==> src/rtl/mul_unit_pkg.sv <==
// mul_unit_pkg: shared processor constants for the multiply unit.
package mul_unit_pkg;
  localparam int MUL_WIDTH = 32;
  typedef enum logic [1:0] {IDLE, RUN, FIX} mul_state_t;
endpackage

==> src/rtl/mul_unit.sv <==
// mul_unit: iterative shift-add multiplier owning the architectural HI/LO registers.
module mul_unit
  import mul_unit_pkg::*;
#(
  parameter int WIDTH = MUL_WIDTH
) (
  input  logic             clk,
  input  logic             reset,
  input  logic             start,
  input  logic             is_signed,
  input  logic [WIDTH-1:0] a,
  input  logic [WIDTH-1:0] b,
  input  logic             wr_hi,
  input  logic             wr_lo,
  input  logic [WIDTH-1:0] wdata,
  output logic             busy,
  output logic             done,
  output logic [WIDTH-1:0] hi,
  output logic [WIDTH-1:0] lo
);
  mul_state_t         state;
  logic [5:0]         cnt;
  logic [2*WIDTH-1:0] acc;
  logic [2*WIDTH-1:0] mcand;
  logic [WIDTH-1:0]   mplier;
  logic               neg;
  logic [WIDTH-1:0]   mag_a;
  logic [WIDTH-1:0]   mag_b;
  logic [2*WIDTH-1:0] prod;
  // The most-negative value negates to itself, which is its correct unsigned magnitude.
  assign mag_a = (is_signed && a[WIDTH-1]) ? -a : a;
  assign mag_b = (is_signed && b[WIDTH-1]) ? -b : b;
  assign prod  = neg ? -acc : acc;
  assign busy  = state != IDLE;
  always_ff @(posedge clk or posedge reset) begin
    if (reset) begin
      state  <= IDLE;
      cnt    <= '0;
      acc    <= '0;
      mcand  <= '0;
      mplier <= '0;
      neg    <= 1'b0;
      done   <= 1'b0;
      hi     <= '0;
      lo     <= '0;
    end else begin
      done <= 1'b0;
      if (state == IDLE) begin
        if (start) begin
          state  <= RUN;
          cnt    <= '0;
          acc    <= '0;
          mcand  <= {{WIDTH{1'b0}}, mag_a};
          mplier <= mag_b;
          neg    <= is_signed & (a[WIDTH-1] ^ b[WIDTH-1]);
        end
        if (wr_hi) hi <= wdata;
        if (wr_lo) lo <= wdata;
      end else if (state == RUN) begin
        acc    <= acc + (mplier[0] ? mcand : '0);
        mcand  <= mcand << 1;
        mplier <= mplier >> 1;
        cnt    <= cnt + 6'd1;
        if (cnt == 6'(WIDTH - 1)) state <= FIX;
      end else begin
        hi    <= prod[2*WIDTH-1:WIDTH];
        lo    <= prod[WIDTH-1:0];
        done  <= 1'b1;
        state <= IDLE;
      end
    end
  end
endmodule

==> config.mk <==
export PLATFORM = ihp-sg13g2
export DESIGN_NAME = mul_unit
export DESIGN_NICKNAME = d
export VERILOG_FILES = /design/src/rtl/mul_unit_pkg.sv /design/src/rtl/mul_unit.sv
export SDC_FILE = /design/constraint.sdc
export NUM_CORES = 1
export LEC_CHECK = 0
export ABC_CLOCK_PERIOD_IN_PS = 16100
export BUFFER_PORTS_ARGS = -buffer_cell sg13g2_buf_2
export CAP_MARGIN = 20
export CORE_ASPECT_RATIO = 0.5
export CORE_MARGIN = 20
export CORE_UTILIZATION = 65
export DETAILED_ROUTE_END_ITERATION = 7
export PLACE_DENSITY_LB_ADDON = 0.1
export SYNTH_ARGS = -nofsm -noshare
export SYNTH_HDL_FRONTEND = slang
export SYNTH_SLANG_ARGS = --single-unit
==> constraint.sdc <==
create_clock -name clk -period 16.1 [get_ports clk]
set_input_delay 3.22 -clock clk [delete_from_list [all_inputs] [get_ports clk]]
set_output_delay 3.22 -clock clk [all_outputs]
set_load 0.005 [all_outputs]
==> impl_results.md, run 1 <==
* GRT Overall Usage at 13.5%
* WL/cell at 27.2 um
* Area leader, netlist: dfrbpq_1
* Die X at between 300 and 400 um
* Worst hold start: lo[26]
* Register-to-Register Path Depth at 25
* Max Clk Rate at ~170 MHz
* Total CTS buffers at 39
* Fin nets at between 3,000 and 4,000
* Worst-path clk slew at 0.02 ns
* # DRC at 0
* Metal3 Wirelength at 40,000 um
* Max-slew violations at 0
* Cell Area, Placed at 0.0357 mm2
* Setup TNS Final at 0 ns
* Clock tree buffer depth at 3
* Slew at the pin closest to its max-slew limit at 0.473 ns
* Hold Path Sink: lo[26]
* # H-tree levels at 3
* CP Class: input pin to flop
* Core Region at approximately 0.052 mm2
* Clock period minus worst slack at 5.81 ns
* Ys flop type: dfrbpq_1
* CP Capture Type: flop
* Metal2 wire length at 35,300 um
* GP Congestion at 0.536
* Clock skew at 0.00635 ns
* Yosys cell types at 32
* Syn. warnings at 1
* Pwr Density at ~91 mW/mm2
* Full die area at 0.0742 mm2
* RSZ-0062 raised after global routing: false
* DR top layer: Metal5
* Peak VDD IR at about 0.0035 V
* Reg-to-Reg Start: mplier[0]
* Vias/cell at around 6.6
* Setup violation total in the final timing report at 0
* Post-route ant nets at 0
* Max-fanout violation count at 0
* Synth Register Bits at between 200 and 250
* Worst hold slack at 0.279 ns
* Initial antenna violation count at 0
* Period utilization at 36.1%
* Root buf cell: buf_16
* Crit path DAT at 5.92 ns
* Vias in the first global route at 18,469
* TritonCTS clock tree: done
* Required time of the critical path at 16.21 ns
* Detailed placer's ending HPWL at 62,900 um
* Post-Syn Nets at 2,823
* Final Util at 72.8%
* Reg-to-reg slack, setup at 11.87 ns
* Share of cells above drive strength 1 at 7.50%
* CP startpoint kind: input pin
* Chip height at 203 um
* Leakage at 1100 nW
* Synth area leaders: dfrbpq_1 33%, o21ai_1 11%, nand2_1 7.2%
* GRT overflow at 0
* DRT iter0 DRCs at 1,329
* Initial Util at about two thirds
* # IOs at ~170
* Area growth syn-to-layout at 9.12%
* Filler cell count at 2,483
* CTS Sinks at ~230
* Via count at between 15,000 and 20,000
* First-pass GRT wire length at 122,000 um
* Reg-to-Reg End: acc[62]
* TritonRoute pass-1 iters at 6
* Fin. Hold Viols at 0
* Synth Area per Inst at 12.7 um2
* Post-synthesis sequential area ratio at 33.3%
* # rows at 42
* Status: finished clean
* Post-CTS Setup Bufs at 0
* Num tapcells at 0
* Largest net degree at the start of global routing at 9
* PostCTS Resize Cnt at 0
* Maxcap violations at 0
* Hold WC Path Type: flop to flop
* CTS Hold Buffers Added at 0
* CP max FO at 5
* Synth top area share at 33.3%
* # diodes at 0
* DR WL Metal4 at 3470 um
* Hold Path Depth at 2
* Worst-skew pair later-pin latency at 0.27 ns
* Fin area at 0.0376 mm2
* Count of mapped cells out of synthesis at 2,721
* # port buffers at 167
* Relative max-transition margin at 81.2%
* Cell Area, Synth at 0.0345 mm2
* Post-Route WL at approximately 79,000 um
==> layout by cell type (no fill, tap or decap) <==
| cell | count |
|---|---|
| mux2_1 | 17 |
| buf_1 | 310 |
| nand2b_2 | 2 |
| xor2_1 | 120 |
| nand2_1 | 340 |
| nor4_2 | 5 |
| nand2b_1 | 42 |
| inv_1 | 141 |
| buf_16 | 42 |
| a21o_1 | 42 |
| nor2b_1 | 87 |
| nand3b_1 | 15 |
| and4_1 | 7 |
| nor4_1 | 10 |
| nor3_1 | 48 |
| nand3_1 | 94 |
| a221oi_1 | 29 |
| nand4_1 | 19 |
| a22oi_1 | 157 |
| and2_1 | 54 |
| buf_2 | 167 |
| nor3_2 | 2 |
| a21oi_1 | 147 |
| or4_1 | 15 |
| or3_1 | 16 |
| dfrbpq_1 | 234 |
| nor2_1 | 167 |
| o21ai_1 | 436 |
| and3_1 | 16 |
| or2_1 | 30 |
| xnor2_1 | 97 |
==> registers in the layout, indices dropped and copies added (netlist names) <==
| register | cells |
|---|---|
| cnt | 6 |
| mcand | 64 |
| mplier | 32 |
| neg | 1 |
| lo | 32 |
| acc | 64 |
| done | 1 |
| hi | 32 |
| state | 2 |
==> stage by stage <==
step                      cells  power [mW]  worst slack [ns]
after floorplan            2721        2.39              8.71
after global placement     2866        2.76             10.20
after detailed placement   2866        2.80             10.14
after CTS                  2908        3.38             10.36
after global routing       2908        3.62             10.13
final                      2908        3.41             10.29
==> layout make-up <==
type                            instances  area, um2  share of cell area [%]
Clock buffer                           42       1910                    5.06
Timing Repair Buffer                  477       3760                    10.0
Inverter                              141        767                    2.04
Multi-Input combinational cell       2014      19700                    52.4
Sequential cell                       234      11500                    30.5
==> cells by family (layout without fill, tap and decap cells) <==
group           after synthesis  in the layout  share of synthesized area, %
flops                       234            234                          33.3
mux                          17             17                         0.895
simple gates                969            969                          24.1
buf+inv                     473            660                          9.56
compound gates              811            811                          23.1
xor+xnor                    217            217                          9.14
==> Yosys cell counts (29+ instances only) <==
master,count
a21o_1,42
a21oi_1,147
a221oi_1,29
a22oi_1,157
and2_1,54
buf_1,305
dfrbpq_1,234
inv_1,141
nand2_1,340
nand2b_1,42
nand3_1,94
nor2_1,167
nor2b_1,87
nor3_1,48
o21ai_1,436
or2_1,30
xnor2_1,97
xor2_1,120
==> report_power, final <==
group	internal (mW)	total [mW]	switching, mW
registers	1.16	1.33	0.173
clock network	0.380	0.570	0.190
logic	0.584	1.51	0.923
total	2.12	3.41	1.29
==> metal layers <==
| layer | track usage [%] | vias to the layer above |
|---|---|---|
| Metal5 | 0.0737 | - |
| Metal1 | - | 9722 |
| Metal3 | 24.8 | 689 |
| Metal2 | 29.3 | 8723 |
| Metal4 | 0.125 | 26 |
==> worst max path at each step <==
stage | from | endpoint | cells after the start
2_1_floorplan | reset | acc[0] | 1
3_3_place_gp | a[0] | mcand[30] | 17
3_5_place_dp | b[0] | mplier[30] | 17
4_1_cts | a[0] | mcand[30] | 17
5_1_grt | b[0] | mplier[30] | 17
6_report | a[0] | mcand[30] | 17
==> worst max-delay path: stages <==
cell and delay, ns:
buf_2 0.09, nor4_2 0.18, nand2b_1 0.12, nor4_1 0.19, nand2b_1 0.15, or3_1 0.21
nor4_2 0.18, and3_1 0.19, nand2b_2 0.07, or4_1 0.24, or3_1 0.22, nor4_2 0.17
nand3_1 0.19, nor3_2 0.12, nor2_1 0.06, xnor2_1 0.13, a221oi_1 0.18
No activity file was read; power rests on OpenSTA's default activity.
==> run 2: changes to the inputs <==
- ABC_CLOCK_PERIOD_IN_PS: 16100 -> 6000
- CORE_UTILIZATION: 65 -> 62
- clock period: 16.1 -> 6 ns (I/O delays scaled with it)
==> impl_results.md, run 2 (synthesis gave the netlist of run 1 again) <==
* Status: finished clean
* Required time of the critical path at 6.14 ns (-10.07 ns)
* Setup crit start: mplier[0]
* Leakage at 1230 nW (+12%)
* Detailed placer's ending HPWL at 63,900 um (+1.6%)
* Die X at 373 um (+2.1%)
* Slew at the pin closest to its max-slew limit at 0.498 ns (+0.0249 ns)
* Max-slew violations at 0 (unchanged)
* Reg-to-reg slack, setup at 2.13 ns (-9.74 ns)
* CP Capture Type: flop
* CTS Sinks at 234 (unchanged)
* Worst hold slack at 0.282 ns (+0.00273 ns)
* PostCTS Resize Cnt at 0 (unchanged)
* Setup TNS Final at 0 ns (unchanged)
* Most used cell, CP: buf_1
* DP Worst Slack at 2.06 ns (-8.09 ns)
* Crit path DAT at 4.01 ns (-1.91 ns)
* Num tapcells at 0 (unchanged)
* Pwr Density at 243 mW/mm2 (+170%)
* Root buf cell: buf_16
* Reg power frac at 38.8% (-0.3 points)
* DRT iter0 DRCs at 1,185 (-11%)
* RSZ-0062 raised after global routing: false
* Peak VDD IR at 0.00763 V (+120%)
* Clock network power share at 16.7% (about the same)
* CP Class: flop to flop
* # rows at 43 (+2.4%)
* First-pass GRT wire length at 121,000 um (-0.86%)
* # port buffers at 167 (unchanged)
* Relative max-transition margin at 80.2% (-0.99 points)
* CP max FO at 8 (+3)
* Worst-path clk slew at 0.02 ns (about the same)
* GRT Overall Usage at 13.0% (-0.46 points)
* # diodes at 0 (unchanged)
* Initial Util at 63.7% (-3.1 points)
* Fin. Hold Viols at 0 (unchanged)
* Cells after DPL at 2,872 (+0.21%)
* Full die area at 0.0772 mm2 (+4.1%)
* Crit path buf inv count at 10 (+9)
* Slowest-stage cell, CP: nor3_1
* Reg-to-Reg Start: mplier[0]
* Fin nets at 3,015 (+0.20%)
* Core Region at 0.0541 mm2 (+4.8%)
* Sw frac at 37.8% (+0.055 points)
* NetSw at 3.46 mW (+170%)
* CP startpoint kind: flop
* Fin area at 0.0377 mm2 (+0.12%)
* Setup violation total in the final timing report at 0 (unchanged)
* Max Clk Rate at 258 MHz
* Most frequent cells in the layout: 436 x o21ai_1, 340 x nand2_1, 316 x buf_1
* Post-CTS Setup Bufs at 0 (unchanged)
* Area growth syn-to-layout at 9.25%
* TritonRoute pass-1 iters at 5 (-1)
* WL/cell at 27.1 um (-0.44%)
* Total CTS buffers at 39 (unchanged)
* # IOs at 168 (unchanged)
* GP Congestion at 0.522 (-2.7%)
* Largest net degree at the start of global routing at 9 (unchanged)
* Vias in the first global route at 18,412 (-0.31%)
* Top delay family on crit path: buffers and inverters
* GRT overflow at 0 (unchanged)
* Final Util at 69.5% (-3.3 points)
* Cell Area, Placed at 0.0358 mm2 (+0.12%)
* Clock period minus worst slack at 3.87 ns
* Hold WC Path Type: flop to flop
* Via count at 18,867 (-1.5%)
* Chip height at 207 um (+1.9%)
* Setup WS post-layout at 2.13 ns (-8.15 ns)
* Period utilization at 64.5%
* Worst-skew pair later-pin latency at 0.27 ns (about the same)
* Int Pwr at 5.70 mW (+170%)
* Final Instance Count excl. Fillers at 2,914 (+0.21%)
* CTS Hold Buffers Added at 0 (unchanged)
* Clock skew at 0.00807 ns (+0.00172 ns)
* Clock tree buffer depth at 3 (unchanged)
* # H-tree levels at 3 (unchanged)
* Initial antenna violation count at 0 (unchanged)
* # DRC at 0 (unchanged)
* Regs by FF count: acc (64), mcand (64)
* Max-fanout violation count at 0 (unchanged)
* Tot Pwr at 9.16 mW (+170%)
* Vias/cell at 6.47 (-1.7%)
* Share of cells above drive strength 1 at 7.48% (-0.015 points)
* Worst path max stage delay at 0.24 ns (about the same)
* Worst hold start: mplier[4]
* Post-route ant nets at 0 (unchanged)
* Maxcap violations at 0 (unchanged)
* Post-Route WL at 78,900 um (-0.23%)
* Combinational fraction of design power at 44.5% (+0.3 points)
* TritonCTS clock tree: done
* Most common cell after layout, fill and taps aside: o21ai_1
==> run 2: path summary, 6_finish.rpt <==
path                         endpoint  depth (start not counted)
max                           acc[61]                         26
min                         mplier[4]                          2
max reg2reg                   acc[61]                         26
min reg2reg                 mplier[4]                          2
max in group asynchronous      hi[15]                          8
min in group asynchronous  mplier[20]                          2
==> run 2: worst reg2reg max path, stage delays in order (launching register included) <==
cell      delay (ns)
dfrbpq_1        0.21
buf_1           0.12
buf_1           0.14
buf_1           0.19
buf_1           0.20
buf_1           0.18
buf_1           0.16
buf_1           0.17
buf_1           0.17
buf_1           0.18
buf_1           0.16
o21ai_1         0.07
nand2_1         0.05
o21ai_1         0.06
a22oi_1         0.15
a21o_1          0.15
a221oi_1        0.11
nand3_1         0.06
a21o_1          0.12
a221oi_1        0.11
nor3_1          0.24
o21ai_1         0.15
o21ai_1         0.16
nor2b_1         0.15
xnor2_1         0.12
or3_1           0.10
nand3_1         0.06
==> run 2: routing by layer <==
layer / wire length [um] / track usage (%)
Metal2: 35300 / 27.7
Metal3: 40900 / 24.6
Metal4: 2730 / 0
Metal5: 34 / 0
==> run 2: cell type report <==
| cell class | instances | area, um2 |
|---|---|---|
| clock buffers | 42 | 1910 |
| fillers | 2770 | 16500 |
| inverters | 141 | 767 |
| multi-input cells | 2014 | 19700 |
| flip-flops and latches | 234 | 11500 |
| repair buffers | 483 | 3810 |
==> run 2: power by group through the flow <==
| stage | logic (mW) | registers (mW) | clock network, mW |
|---|---|---|---|
| floorplan | 3.15 | 3.28 | 0 |
| global placement | 3.91 | 3.54 | 0 |
| detailed placement | 3.99 | 3.56 | 0 |
| CTS | 4.01 | 3.54 | 1.53 |
| global route | 4.49 | 3.62 | 1.59 |
| finish | 4.07 | 3.55 | 1.53 |
==> run 3: changes to the inputs <==
- ABC_CLOCK_PERIOD_IN_PS: 6000 -> 3700
- clock period: 6 -> 3.7 ns (I/O delays scaled with it)
==> impl_results.md, run 3 (synthesis gave the netlist of run 1 again) <==
* Status: finished clean
* Setup violation total in the final timing report at 0 (unchanged)
* # port buffers at 167 (unchanged)
* RSZ-0062 raised after global routing: false
* Required time of the critical path at 3.82 ns (-2.32 ns)
* Critical path, cell by cell: or4_1 > nor4_2 > and4_1 > nand3_1 > or4_1 > or4_1 > or4_1 > nor3_2 > nand2b_2 > or3_1 > or2_1 > or4_1 > or3_1 > o21ai_1 > xor2_1 > a221oi_1
* Most common cell after layout, fill and taps aside: o21ai_1
* Initial antenna violation count at 0 (unchanged)
* Regs by FF count: acc (64), mcand (64)
* Worst-path clk slew at 0.02 ns (about the same)
* Initial Util at 63.7% (unchanged)
* Largest net degree at the start of global routing at 9 (unchanged)
* Fin. Hold Viols at 0 (unchanged)
* TritonRoute pass-1 iters at 5 (unchanged)
* CTS Sinks at 234 (unchanged)
* PostCTS Resize Cnt at 0 (unchanged)
* Combinational fraction of design power at 44.6% (about the same)
* Hold WC Path Type: flop to flop
* CP startpoint kind: flop
* Most frequent cells in the layout: 436 x o21ai_1, 340 x nand2_1, 314 x buf_1
* Peak VDD IR at 0.0101 V (+32%)
* Fin nets at 3,016 (+0.033%)
* Full die area at 0.0772 mm2 (unchanged)
* First-pass GRT wire length at 120,000 um (-0.65%)
* CTS Hold Buffers Added at 0 (unchanged)
* DRT iter0 DRCs at 1,180 (-0.42%)
* Tot Pwr at 14.9 mW (+62%)
* Detailed placer's ending HPWL at 63,700 um (-0.27%)
* Period utilization at 89.5% (+25 points)
* Crit path DAT at 3.43 ns (-0.58 ns)
* Setup TNS Final at 0 ns (unchanged)
* Worst-skew pair later-pin latency at 0.27 ns (about the same)
* Core Region at 0.0541 mm2 (unchanged)
* Post-Route WL at 78,600 um (-0.36%)
* Slew at the pin closest to its max-slew limit at 0.501 ns (+0.00345 ns)
* Clock skew at 0.0116 ns (+0.00357 ns)
* Vias/cell at 6.51 (+0.62%)
* Max Clk Rate at 302 MHz (+17%)
* GRT Overall Usage at 12.9% (-0.11 points)
* Die X at 373 um (unchanged)
* Setup WS post-layout at 0.388 ns (-1.74 ns)
* Maxcap violations at 0 (unchanged)
* Area growth syn-to-layout at 9.29% (about the same)
* # rows at 43 (unchanged)
* WL/cell at 27.0 um (-0.40%)
* Vias in the first global route at 18,328 (-0.46%)
* GRT overflow at 0 (unchanged)
* Clock period minus worst slack at 3.31 ns (-0.557 ns)
* Relative max-transition margin at 80.0% (-0.14 points)
* Root buf cell: buf_16
* Reg power frac at 38.8% (about the same)
* # DRC at 0 (unchanged)
* Post-route ant nets at 0 (unchanged)
* Clock network power share at 16.6% (about the same)
* CP Class: flop to flop
* DP Worst Slack at 0.185 ns (-1.87 ns)
* Clock tree buffer depth at 3 (unchanged)
* Sw frac at 37.8% (about the same)
* Worst path max stage delay at 0.31 ns (+0.07 ns)
* Via count at 18,991 (+0.66%)
* # diodes at 0 (unchanged)
* GP Congestion at 0.525 (+0.61%)
* Num tapcells at 0 (unchanged)
* Worst hold slack at 0.281 ns (-0.000775 ns)
* Pwr Density at 394 mW/mm2 (+62%)
* Most used cell, CP: or4_1
* Total CTS buffers at 39 (unchanged)
* Chip height at 207 um (unchanged)
* Max-slew violations at 0 (unchanged)
* CP max FO at 8 (unchanged)
* Post-CTS Setup Bufs at 0 (unchanged)
* Share of cells above drive strength 1 at 7.62% (+0.13 points)
* Int Pwr at 9.24 mW (+62%)
* Leakage at 1230 nW (-0.29%)
* # IOs at 168 (unchanged)
* TritonCTS clock tree: done
* CP Capture Type: flop
* NetSw at 5.61 mW (+62%)
* Slowest-stage cell, CP: or4_1
* Max-fanout violation count at 0 (unchanged)
* # H-tree levels at 3 (unchanged)
==> run 3: worst max-delay path: cells and delay by family (launching register included) <==
kind                      cells  cell delay (ns)
and+or+nand+nor              13             2.62
DFF                           1             0.24
AOI/OAI and AO/OA             2             0.23
xor gates and xnor gates      1             0.09
==> run 3: final timing paths <==
path                            cells past startpoint  startpoint   endpoint  slack (ns)
worst max-delay path                               16      acc[1]     hi[31]        0.39
max in group asynchronous                           6       reset     lo[17]        1.93
min in group asynchronous                           3       reset  mcand[21]        0.97
worst min register to register                      2      lo[13]     lo[13]        0.28
worst min-delay path                                2      lo[13]     lo[13]        0.28
worst max register to register                     16      acc[1]     hi[31]        0.39
==> run 3: metrics by stage <==
step	area (um2)	std cells	util, %
2_1_floorplan	34500	2721	-
3_3_place_gp	35800	2873	66.1
3_5_place_dp	35800	2873	66.1
4_1_cts	37700	2915	69.6
5_1_grt	37700	2915	69.6
6_report	37700	2915	69.6
==> run 3: power by group through the flow <==
stage          logic [mW]  registers (mW)  clock network, mW
6_report             6.62            5.77               2.46
3_5_place_dp         6.47            5.77                  0
2_1_floorplan        5.11            5.28                  0
3_3_place_gp         6.34            5.76                  0
5_1_grt              7.29            5.88               2.55
4_1_cts              6.51            5.76               2.46
==> run 3: final cells by class <==
type                            instances  area, um2
Clock buffer                           42       1910
Inverter                              141        769
Fill cell                            2795      16500
Timing Repair Buffer                  484       3820
Sequential cell                       234      11500
Multi-Input combinational cell       2014      19700
==> run 3: routing by layer <==
metal	GRT usage (%)	vias up	wire (um)
Metal2	27.7	8645	35100
Metal1	-	9730	-
Metal3	24.2	606	40500
Metal4	0	10	2960
Metal5	0	-	40
